==> src/rtl/hamming_ecc_reader.sv <==
`timescale 1ns/1ps
// hamming_ecc_reader: single-outstanding read port over a Hamming(12,8)
// protected memory. Each read is checked, single-bit errors are corrected
// and scrubbed back to memory, and uncorrectable syndromes are flagged.
module hamming_ecc_reader #(
  parameter int unsigned ADDR_W = 4
) (
  input  logic              clk_i,
  input  logic              rst_i,
  input  logic              req_valid_i,
  output logic              req_ready_o,
  input  logic [ADDR_W-1:0] req_addr_i,
  output logic              mem_rd_en_o,
  output logic              mem_wr_en_o,
  output logic [ADDR_W-1:0] mem_addr_o,
  output logic [11:0]       mem_wdata_o,
  input  logic [11:0]       mem_rdata_i,
  output logic              rsp_valid_o,
  input  logic              rsp_ready_i,
  output logic [7:0]        rsp_data_o,
  output logic              rsp_corr_o,
  output logic              rsp_bad_o,
  output logic [7:0]        err_count_o
);

  typedef enum logic [2:0] {
    IDLE,
    READ,
    CHECK,
    SCRUB,
    RESP
  } state_e;

  state_e              state_q, state_d;
  logic                ready_q, ready_d;
  logic [ADDR_W-1:0]   addr_q, addr_d;
  logic [11:0]         code_q, code_d;
  logic [7:0]          data_q, data_d;
  logic                corr_q, corr_d;
  logic                bad_q, bad_d;
  logic [7:0]          cnt_q, cnt_d;

  logic [3:0]          syn;
  logic [11:0]         flip;
  logic [11:0]         fixed;

  // Data bits sit at code bits 2,4,5,6,8,9,10,11 with data[7] at bit 2.
  function automatic logic [7:0] extract(input logic [11:0] c);
    return {c[2], c[4], c[5], c[6], c[8], c[9], c[10], c[11]};
  endfunction

  // Syndrome of the word returned by memory; each mask selects the code
  // bits whose 1-based position has the corresponding weight bit set.
  always_comb begin
    syn[0] = ^(mem_rdata_i & 12'h555);
    syn[1] = ^(mem_rdata_i & 12'h666);
    syn[2] = ^(mem_rdata_i & 12'h878);
    syn[3] = ^(mem_rdata_i & 12'hF80);
    flip   = 12'd1 << (syn - 4'd1);
    fixed  = mem_rdata_i ^ flip;
  end

  // Next-state and datapath update for the read/check/scrub/respond sequence.
  always_comb begin
    state_d = state_q;
    addr_d  = addr_q;
    code_d  = code_q;
    data_d  = data_q;
    corr_d  = corr_q;
    bad_d   = bad_q;
    cnt_d   = cnt_q;
    unique case (state_q)
      IDLE: begin
        if (req_valid_i && ready_q) begin
          addr_d  = req_addr_i;
          state_d = READ;
        end
      end
      READ: state_d = CHECK;
      CHECK: begin
        if (syn == 4'd0) begin
          code_d  = mem_rdata_i;
          data_d  = extract(mem_rdata_i);
          corr_d  = 1'b0;
          bad_d   = 1'b0;
          state_d = RESP;
        end else if (syn <= 4'd12) begin
          code_d  = fixed;
          data_d  = extract(fixed);
          corr_d  = 1'b1;
          bad_d   = 1'b0;
          state_d = SCRUB;
          if (cnt_q != 8'hFF) cnt_d = cnt_q + 8'd1;
        end else begin
          code_d  = mem_rdata_i;
          data_d  = extract(mem_rdata_i);
          corr_d  = 1'b0;
          bad_d   = 1'b1;
          state_d = RESP;
        end
      end
      SCRUB: state_d = RESP;
      RESP: begin
        if (rsp_ready_i) state_d = IDLE;
      end
      default: state_d = IDLE;
    endcase
    // Ready is registered so it stays low while reset is held and rises on
    // the first edge after release, yet still tracks the IDLE state exactly.
    ready_d = (state_d == IDLE);
  end

  // State and datapath registers, cleared asynchronously by reset.
  always_ff @(posedge clk_i or posedge rst_i) begin
    if (rst_i) begin
      state_q <= IDLE;
      ready_q <= 1'b0;
      addr_q  <= '0;
      code_q  <= '0;
      data_q  <= '0;
      corr_q  <= 1'b0;
      bad_q   <= 1'b0;
      cnt_q   <= '0;
    end else begin
      state_q <= state_d;
      ready_q <= ready_d;
      addr_q  <= addr_d;
      code_q  <= code_d;
      data_q  <= data_d;
      corr_q  <= corr_d;
      bad_q   <= bad_d;
      cnt_q   <= cnt_d;
    end
  end

  assign req_ready_o = ready_q;
  assign mem_rd_en_o = (state_q == READ);
  assign mem_wr_en_o = (state_q == SCRUB);
  assign mem_addr_o  = addr_q;
  assign mem_wdata_o = code_q;
  assign rsp_valid_o = (state_q == RESP);
  assign rsp_data_o  = data_q;
  assign rsp_corr_o  = corr_q;
  assign rsp_bad_o   = bad_q;
  assign err_count_o = cnt_q;

endmodule

==> config.mk <==
export PLATFORM = asap7
export DESIGN_NAME = hamming_ecc_reader
export DESIGN_NICKNAME = d
export VERILOG_FILES = /design/src/rtl/hamming_ecc_reader.sv
export SDC_FILE = /design/constraint.sdc
export NUM_CORES = 1
export LEC_CHECK = 0
export BUFFER_PORTS_ARGS = -buffer_cell BUFx2_ASAP7_75t_R
export CORE_ASPECT_RATIO = 0.5
export CORE_MARGIN = 1
export CORE_UTILIZATION = 55
export CORNER = BC
export CTS_BUF_LIST = BUFx4_ASAP7_75t_R
export DETAILED_ROUTE_END_ITERATION = 16
export PLACE_DENSITY = 0.83
export SYNTH_ARGS = -nofsm -noshare
export SYNTH_HDL_FRONTEND = slang
export SYNTH_SLANG_ARGS = --single-unit
==> constraint.sdc <==
# times in ps, capacitances in fF
create_clock -name clk_i -period 280 [get_ports clk_i]
set_input_delay 56 -clock clk_i [delete_from_list [all_inputs] [get_ports clk_i]]
set_output_delay 56 -clock clk_i [all_outputs]
set_load 5 [all_outputs]
==> impl_metrics.py, run 1 <==
metrics = {
    "critical_path": {
        "worstPathRequired_ps": 307,
        "crit_start": "mem_rdata_i[10]",
        "start_kind": "input pin",
        "crit_path_cell_trace": "BUFx2, XOR2x2, XNOR2x1, XNOR2x2, AND2x2, AOI21x1, AND4x2, XNOR2x2",
        "crit_slowest_cell": "AND4x2",
        "critical_path_class": "in2reg",
        "crit_top_cell": "XNOR2x2",
        "r2r_setup_slack_ps": 74,
        "r2r_start": "state_q[2]",
        "slowest_delay_ps": 35,
        "critPathMaxFanout": 12,
        "crit_path_end_kind": "register",
        "cp.arrival_ps": 262,
    },
    "place": {
        "io_buffer_count": 57,
        "gp_congestion": 0.528,
        "dp_hpwl_um": 390,
        "dpl_cell_area_um2": 33.8,
    },
    "clock_network": {
        "cts.path.max_buffers": 2,
        "cts-root-buf": "BUFx4",
        "cts.repair.resized": 0,
        "cts_setup_buffers": 0,
        "cts.clk_slew.worst_paths_ps": 15,
        "insertion_delay_ps": 40,
        "numCtsBuffers": 5,
        "ctsHoldBuffers": 0,
        "clock_sinks": 30,
        "cts_tree": "done",
        "cts_max_level": 2,
    },
    "worst_hold_path": {
        "hp-start": "rsp_ready_i",
        "hp-class": "in2reg",
    },
    "pwr": {
        "p_leak_nw": 21.1,
        "total_power_mw": 0.967,
        "ir_drop_v": 0.0128,
        "power_density_nw_per_um2": 28000,
    },
    "routing": {
        "routed-via-count": 1881,
        "viasPerCell": 5.82,
        "drt-total-wl_um": 475,
        "antenna_left": 0,
        "drc": 0,
        "drt_iter0_drc": 35,
        "first_pass_iters": 2,
        "wl_per_cell_um": 1.47,
    },
    "finish": {
        "nets": 306,
        "area_delta_synth_final_pct": 22.8,
        "fillers": 292,
        "final_area_um2": 34.5,
        "multi_input_area_um2": 14.2,
        "seqCellArea_um2": 11.4,
        "drive_above_1_share_pct": 46.7,
        "antenna_cells": 0,
    },
    "yosys": {
        "async_flop_share_pct": 100,
        "syn_avg_cell_area_um2": 0.138,
        "synth_top_area_cell": "DFFASRHQNx1",
        "yosys_warnings": 1,
        "ys_ff_latch": 30,
        "synth_common_cells": "INVx1 (33), DFFASRHQNx1 (30), XNOR2x2 (24), NAND2x1 (17), OR2x2 (16)",
        "synth.cell_area_um2": 28.1,
        "yosysMostFrequentCell": "INVx1",
        "synth-main-ff-cell": "DFFASRHQNx1",
        "synth_top_cell_area_share_pct": 40.5,
        "netlist_instances": 203,
        "ys_top_cells_by_area": "DFFASRHQNx1 (40%), XNOR2x2 (14%), OA21x2 (5.4%)",
        "yosysUniqueCellTypes": 23,
        "ys_seq_area_share_pct": 40.5,
    },
    "sta": {
        "period_share_pct": 84.0,
        "fin_crit_ps": 235,
        "maxSlewViolCount": 0,
        "hold_viol": 0,
        "worst_hold_slack_ps": 32.5,
        "setup_viol": 0,
        "rsz0062_at_grt": "no",
        "fmax_mhz": 4250,
        "worst_pin_slew_ps": 189,
        "slew_headroom_pct": 41.0,
        "setup_tns_ps": 0,
        "skew_ps": 2.14,
    },
    "grt": {
        "grt_busiest_layer": "M2",
        "grt_util_all_layers_pct": 7.36,
        "grt_util_m4_pct": 2.49,
        "grt_overflow": 0,
        "m3_usage_pct": 14.2,
        "grt_pass1_wl_um": 823,
        "grt_pass1_vias": 1869,
        "grt_use_m2_pct": 16.4,
        "grt_max_degree": 31,
    },
    "floorplan": {
        "die-area_um2": 85.4,
        "rows": 18,
        "start_util_pct": 57.6,
        "die_x_um": 12.1,
        "io_pins": 58,
        "die_h_um": 7.06,
        "core-area_um2": 48.8,
    },
    "status": {
        "status": "complete, no violations",
    },
    "flow_run": {
        "drv_cap": 0,
    },
}
area by class of cell:
class | instances | area share [%]
repair buffers | 60 | 12.8
inverters | 33 | 4.18
clock buffers | 5 | 1.48
clock inverters | 3 | 0.549
multi-input cells | 126 | 41.2
flip-flops and latches | 30 | 32.9
tie cells | 30 | 3.80
well taps | 36 | 3.04
per-layer routing:
layer  up-vias  wire, um
M1         737         -
M2         990       184
M3         111       218
M4          43        42
M5           0        30
M6           0         0
M7           -         0
layout by cell type, fill, tap and decap left out:
cell / n
INVx2: 2
BUFx4: 5
TIEHIx1: 30
INVx3: 1
XNOR2x2: 24
AO21x1: 6
AOI21x1: 2
OAI21x1: 1
OA21x2: 15
AND2x2: 5
AND4x2: 3
OA211x2: 1
BUFx2: 57
INVx1: 33
OR2x2: 16
AND3x1: 9
NAND2x1: 17
DFFASRHQNx1: 30
NOR2x1: 7
AOI211x1: 1
OR4x1: 1
BUFx3: 3
XOR2x1: 1
XNOR2x1: 8
OR3x1: 7
XOR2x2: 2
stage by stage:
stage	instances	utilization, %	setup slack, ps
after CTS	323	70.7	45.0
after global placement	315	69.3	7.85
after floorplan	232	-	39.1
after detailed placement	315	69.3	3.56
final	323	70.7	44.8
after global routing	323	70.7	37.5
flip-flops by register name (all words and copies together), names as in the netlist:
name         cells
state_q          3
req_ready_o      1
err_count_o      8
rsp_bad_o        1
mem_wdata_o     11
mem_addr_o       4
rsp_data_o       1
rsp_corr_o       1
worst paths after layout:
path,end,depth (start not counted)
min,state_q[2],3
max in group asynchronous,mem_wdata_o[5],2
min reg2reg,err_count_o[4],1
max reg2reg,err_count_o[5],6
min in group asynchronous,err_count_o[7],2
max,err_count_o[5],8
report_power, final:
group / total (mW) / leakage, nW / internal [mW] / switching, mW
combinational: 0.587 / 16.9 / 0.259 / 0.329
sequential: 0.274 / 3.67 / 0.245 / 0.0293
clock: 0.106 / 0.495 / 0.0468 / 0.0591
total: 0.967 / 21.1 / 0.550 / 0.417
critical path: cells and delay by family:
| kind | cells | cell delay (ps) |
|---|---|---|
| and+or+nand+nor | 2 | 58 |
| buffers and inverters | 1 | 15 |
| xor gates and xnor gates | 4 | 99 |
| AOI/OAI and AO/OA | 1 | 32 |
kinds of logic (layout without fill, tap and decap cells):
| group | Yosys count | in the layout | synth area share, % |
|---|---|---|---|
| AND/OR/NAND/NOR | 65 | 65 | 20.6 |
| buffers and inverters | 46 | 101 | 8.77 |
| XOR/XNOR | 35 | 35 | 20.4 |
| flip-flops | 30 | 30 | 40.5 |
| AO/OA/AOI/OAI | 26 | 26 | 9.60 |
| other | 1 | 30 | 0.156 |
(Power assumes the default switching activity.)
==> run 2, diff against run 1 <==
CORE_UTILIZATION = 50   (was 55)
PLACE_DENSITY = 0.8   (was 0.83)
clock period = 210 ps   (was 280 ps; I/O delays follow)
==> run 2 against run 1 <==
  * Critical path type unchanged
  * Largest power group unchanged
  * First-iteration DRC count rose to 2.5 times the previous value
  * Sequential power rose by 31%
  * Final area rose by 7.2%
==> impl_metrics.py, run 2 (synthesized netlist as in run 1, its figures left out) <==
metrics = {
    "critical_path": {
        "reg2reg_to": "err_count_o[2]",
        "reg2reg_depth": 6,
        "crit_slowest_cell": "AND4x2",
        "worst-path-stages": 8,
        "cp-endpoint": "err_count_o[5]",
        "cp.arrival_ps": 231,
        "crit_start": "mem_rdata_i[5]",
        "start_kind": "input pin",
        "crit_path_cell_trace": "BUFx2, XNOR2x2, XNOR2x2, XOR2x2, AOI211x1, AOI21x1, AND4x2, XNOR2x2",
        "cp_num_buf_inv": 1,
        "crit_path_end_kind": "register",
        "crit_top_cell": "XNOR2x2",
        "cpLargestDelayFamily": "XOR/XNOR gates",
        "r2r_setup_slack_ps": 17,
        "critical_path_class": "in2reg",
        "critPathMaxFanout": 8,
        "slowest_delay_ps": 32,
        "r2r_start": "err_count_o[0]",
        "worstPathRequired_ps": 237,
    },
    "floorplan": {
        "core-area_um2": 54.0,
        "io_pins": 58,
        "die_h_um": 7.30,
        "rows": 19,
        "start_util_pct": 52.0,
        "die-area_um2": 92.0,
        "die_x_um": 12.6,
    },
    "routing": {
        "routed-via-count": 2009,
        "first_pass_iters": 2,
        "drc": 0,
        "drt-total-wl_um": 511,
        "viasPerCell": 5.71,
        "drt_iter0_drc": 89,
        "wl_per_cell_um": 1.45,
        "antenna_left": 0,
    },
    "finish": {
        "nets": 333,
        "drive_above_1_share_pct": 51.3,
        "layout_common_cells": "BUFx2 (57), INVx1 (33), DFFASRHQNx1 (30), TIEHIx1 (30), BUFx3 (30)",
        "area_delta_synth_final_pct": 31.6,
        "antenna_cells": 0,
        "fin_util_pct": 68.5,
        "final_common_cell": "BUFx2",
        "fillers": 274,
        "largest_register_ff_count": 11,
    },
    "flow_run": {
        "drv_cap": 0,
    },
    "clock_network": {
        "cts-root-buf": "BUFx4",
        "ctsHoldBuffers": 0,
        "cts.path.max_buffers": 2,
        "cts_tree": "done",
        "cts_setup_buffers": 0,
        "cts_max_level": 2,
        "clock_sinks": 30,
        "insertion_delay_ps": 41,
        "numCtsBuffers": 5,
        "cts.repair.resized": 0,
        "cts.clk_slew.worst_paths_ps": 16,
    },
    "sta": {
        "rsz0062_at_grt": "no",
        "fin_crit_ps": 205,
        "setup_viol": 0,
        "hold_viol": 0,
        "worst_pin_slew_ps": 69.6,
        "period_share_pct": 97.4,
        "slew_headroom_pct": 78.3,
        "setup_tns_ps": 0,
        "maxSlewViolCount": 0,
        "skew_ps": 2.65,
        "fmax_mhz": 4890,
    },
    "place": {
        "io_buffer_count": 57,
        "dp_hpwl_um": 423,
        "gp_congestion": 0.538,
    },
    "pwr": {
        "total_power_mw": 1.34,
        "clkPwrFrac_pct": 10.5,
        "power_density_nw_per_um2": 36200,
        "internal_power_mw": 0.772,
        "swShare_pct": 42.4,
        "p_comb_share_pct": 62.7,
        "p_leak_nw": 23.2,
        "p_seq_share_pct": 26.8,
        "ir_drop_v": 0.0185,
        "power_switching_mw": 0.567,
    },
    "grt": {
        "grt_pass1_wl_um": 863,
        "grt_max_degree": 31,
        "grt_overflow": 0,
        "grt_util_all_layers_pct": 7.34,
        "grt_pass1_vias": 1984,
    },
    "status": {
        "status": "complete, no violations",
    },
    "worst_hold_path": {
        "hp-class": "in2reg",
    },
}
## run 2: cell count changes in the layout (fill, tap and decap cells not counted)
cell    change
BUFx3      +27
AND2x4      +1
AND2x2      -1
## run 2: how the worst min path moves through the flow
| stage | from | end | depth (start not counted) |
|---|---|---|---|
| after floorplan | err_count_o[0] | err_count_o[0] | 1 |
| after global placement | err_count_o[4] | err_count_o[4] | 1 |
| after detailed placement | err_count_o[4] | err_count_o[4] | 1 |
| after CTS | rsp_ready_i | state_q[2] | 3 |
| after global routing | rsp_ready_i | state_q[2] | 3 |
| final | rsp_ready_i | state_q[2] | 3 |
## run 2: layout make-up
cell class                 instances  area [um2]  share of cell area (%)
multi-input combinational        126        14.3                    38.6
inverter                          33        1.44                    3.90
clock buffer                       5       0.510                    1.38
tap                               38        1.11                    2.99
sequential                        30        11.4                    30.7
tie                               30        1.31                    3.55
timing repair buffer              87        6.78                    18.3
clock inverter                     3       0.190                   0.512
## run 2: tightest hold or removal path: stages
cell and delay, ps:
BUFx2 10, OR3x1 13, NAND2x1 7
## run 2: metrics by stage
step / worst slack, ps / cell area, um2 / instances / hold slack (ps)
finish: 5.42 / 37.0 / 352 / 17.8
global route: 1.20 / 37.0 / 352 / 17.4
CTS: 6.15 / 37.0 / 352 / 17.5
detailed placement: -35.8 / 36.3 / 344 / 42.5
global placement: -31.2 / 36.3 / 344 / 41.5
floorplan: -12.0 / 29.4 / 232 / 39.9
## run 2: metal layers
metal | track usage, % | wire length [um]
M2 | 14.9 | 180
M6 | 0 | 0
M3 | 14.7 | 243
M4 | 2.82 | 49
M7 | 0 | 0
M5 | 3.79 | 37
## run 2: power groups by stage
stage	logic [mW]	clock network (mW)	registers (mW)
after floorplan	0.676	0	0.359
after global placement	0.835	0	0.363
after detailed placement	0.844	0	0.365
after CTS	0.846	0.142	0.359
after global routing	0.873	0.148	0.362
final	0.840	0.140	0.359
==> run 3, diff against run 2 <==
MAX_ROUTING_LAYER = M5   (was unset)
==> run 3 against run 2 <==
  * Die area stayed put
  * Power is 0.21% higher
  * Global-route usage is 2.2 points higher
  * Fmax is 0.23% lower
  * Final area is 0.32% higher
  * Sequential cell count stayed put
  * Sequential power hardly changed
  * Clock skew is 0.51 ps lower
  * Critical path depth stayed put
  * Worst setup slack worse by 0.47 ps
  * Utilization is 0.22 points higher
==> impl_metrics.py, run 3 (synthesized netlist as in run 1, its figures left out) <==
metrics = {
    "status": {
        "status": "complete, no violations",
    },
    "routing": {
        "antenna_left": 0,
        "first_pass_iters": 2,
        "drt-total-wl_um": 512,
        "wl_m3_um": 248,
        "m2_length_um": 184,
        "viasPerCell": 5.71,
        "routed-via-count": 2017,
        "drt_iter0_drc": 56,
        "wl_per_cell_um": 1.45,
        "drc": 0,
        "wl_m4_um": 43,
    },
    "worst_hold_path": {
        "hp-class": "in2reg",
    },
    "sta": {
        "worst_pin_slew_ps": 65.3,
        "maxSlewViolCount": 0,
        "slew_headroom_pct": 79.6,
        "period_share_pct": 97.6,
        "setup_viol": 0,
        "skew_ps": 2.14,
        "fin_crit_ps": 205,
        "fmax_mhz": 4880,
        "rsz0062_at_grt": "no",
        "hold_viol": 0,
        "worst_hold_slack_ps": 18.2,
    },
    "critical_path": {
        "start_kind": "input pin",
        "cp.arrival_ps": 232,
        "worstPathRequired_ps": 237,
        "crit_path_end_kind": "register",
        "critical_path_class": "in2reg",
        "critPathMaxFanout": 8,
    },
    "clock_network": {
        "ctsHoldBuffers": 0,
        "cts.clk_slew.worst_paths_ps": 15,
        "cts.path.max_buffers": 2,
        "cts_tree": "done",
        "cts-root-buf": "BUFx4",
        "clock_sinks": 30,
        "cts_max_level": 2,
        "insertion_delay_ps": 40,
        "numCtsBuffers": 5,
    },
    "flow_run": {
        "drv_cap": 0,
    },
    "pwr": {
        "total_power_mw": 1.34,
        "ir_drop_v": 0.0172,
        "p_leak_nw": 23.4,
        "power_density_nw_per_um2": 36200,
    },
    "place": {
        "gp_congestion": 0.581,
        "io_buffer_count": 57,
        "dp_hpwl_um": 428,
        "dpl_cell_area_um2": 36.3,
    },
    "finish": {
        "layout_common_cells": "BUFx2 (55), INVx1 (33), BUFx3 (33), DFFASRHQNx1 (30), TIEHIx1 (30)",
        "area_delta_synth_final_pct": 32.1,
        "nets": 334,
        "final_area_um2": 37.1,
        "antenna_cells": 0,
        "fin_util_pct": 68.7,
        "final_common_cell": "BUFx2",
        "drive_above_1_share_pct": 51.4,
        "largest_register_ff_count": 11,
    },
    "grt": {
        "grt_pass1_vias": 1931,
        "grt_overflow": 0,
        "grt_max_degree": 31,
        "grt_util_all_layers_pct": 9.57,
        "grt_pass1_wl_um": 855,
    },
    "floorplan": {
        "rows": 19,
        "die-area_um2": 92.0,
        "io_pins": 58,
        "die_h_um": 7.30,
        "core-area_um2": 54.0,
        "start_util_pct": 52.0,
        "die_x_um": 12.6,
    },
}
==> run 3: path summary, 6_finish.rpt <==
kind	start	to	slack, ps	depth (start not counted)
min in group asynchronous	rst_i	state_q[1]	25	3
worst min-delay path	rsp_ready_i	state_q[2]	18	3
worst max register to register	err_count_o[0]	err_count_o[2]	16	6
max in group asynchronous	rst_i	mem_wdata_o[5]	170	3
worst max-delay path	mem_rdata_i[11]	err_count_o[5]	5	8
worst min register to register	err_count_o[4]	err_count_o[4]	43	1
==> run 3: area by class of cell <==
class                      count  area, um2
fill                         298       16.9
multi-input combinational    126       14.3
sequential                    30       11.4
timing repair buffer          88       6.90
inverter                      33       1.44
tie                           30       1.31
tap                           38       1.11
clock buffer                   5      0.510
clock inverter                 3      0.190
==> run 3: what timing repair did <==
item	CTS	global route
setup endpoints to repair	0	1
setup buffers	0	1
resized for setup	0	2
==> run 3: metrics by stage <==
step	std cells	TNS, ps	setup slack, ps
CTS	352	0	4.38
floorplan	232	-50.6	-12.0
global route	353	0	0.306
detailed placement	344	-514	-37.5
global placement	344	-424	-31.4
finish	353	0	4.96
==> run 3: critical path: stages <==
cell,delay (ps)
BUFx2,14
XNOR2x2,22
XNOR2x2,26
XOR2x2,29
AOI211x1,13
AOI21x1,29
AND4x2,33
XNOR2x2,21
==> run 3: per-layer routing <==
layer | track usage [%] | vias up | share of wire [%]
M1 | - | 791 | -
M2 | 15.1 | 1067 | 36
M3 | 14.9 | 119 | 48
M4 | 2.35 | 40 | 8.4
M5 | 3.69 | 0 | 7.0
M6 | - | 0 | 0
M7 | - | - | 0
==> run 3: power breakdown <==
part | leakage [nW] | internal (mW) | switching (mW) | total, mW
combinational | 19.2 | 0.387 | 0.456 | 0.843
sequential | 3.67 | 0.326 | 0.0332 | 0.359
clock | 0.495 | 0.0624 | 0.0780 | 0.140
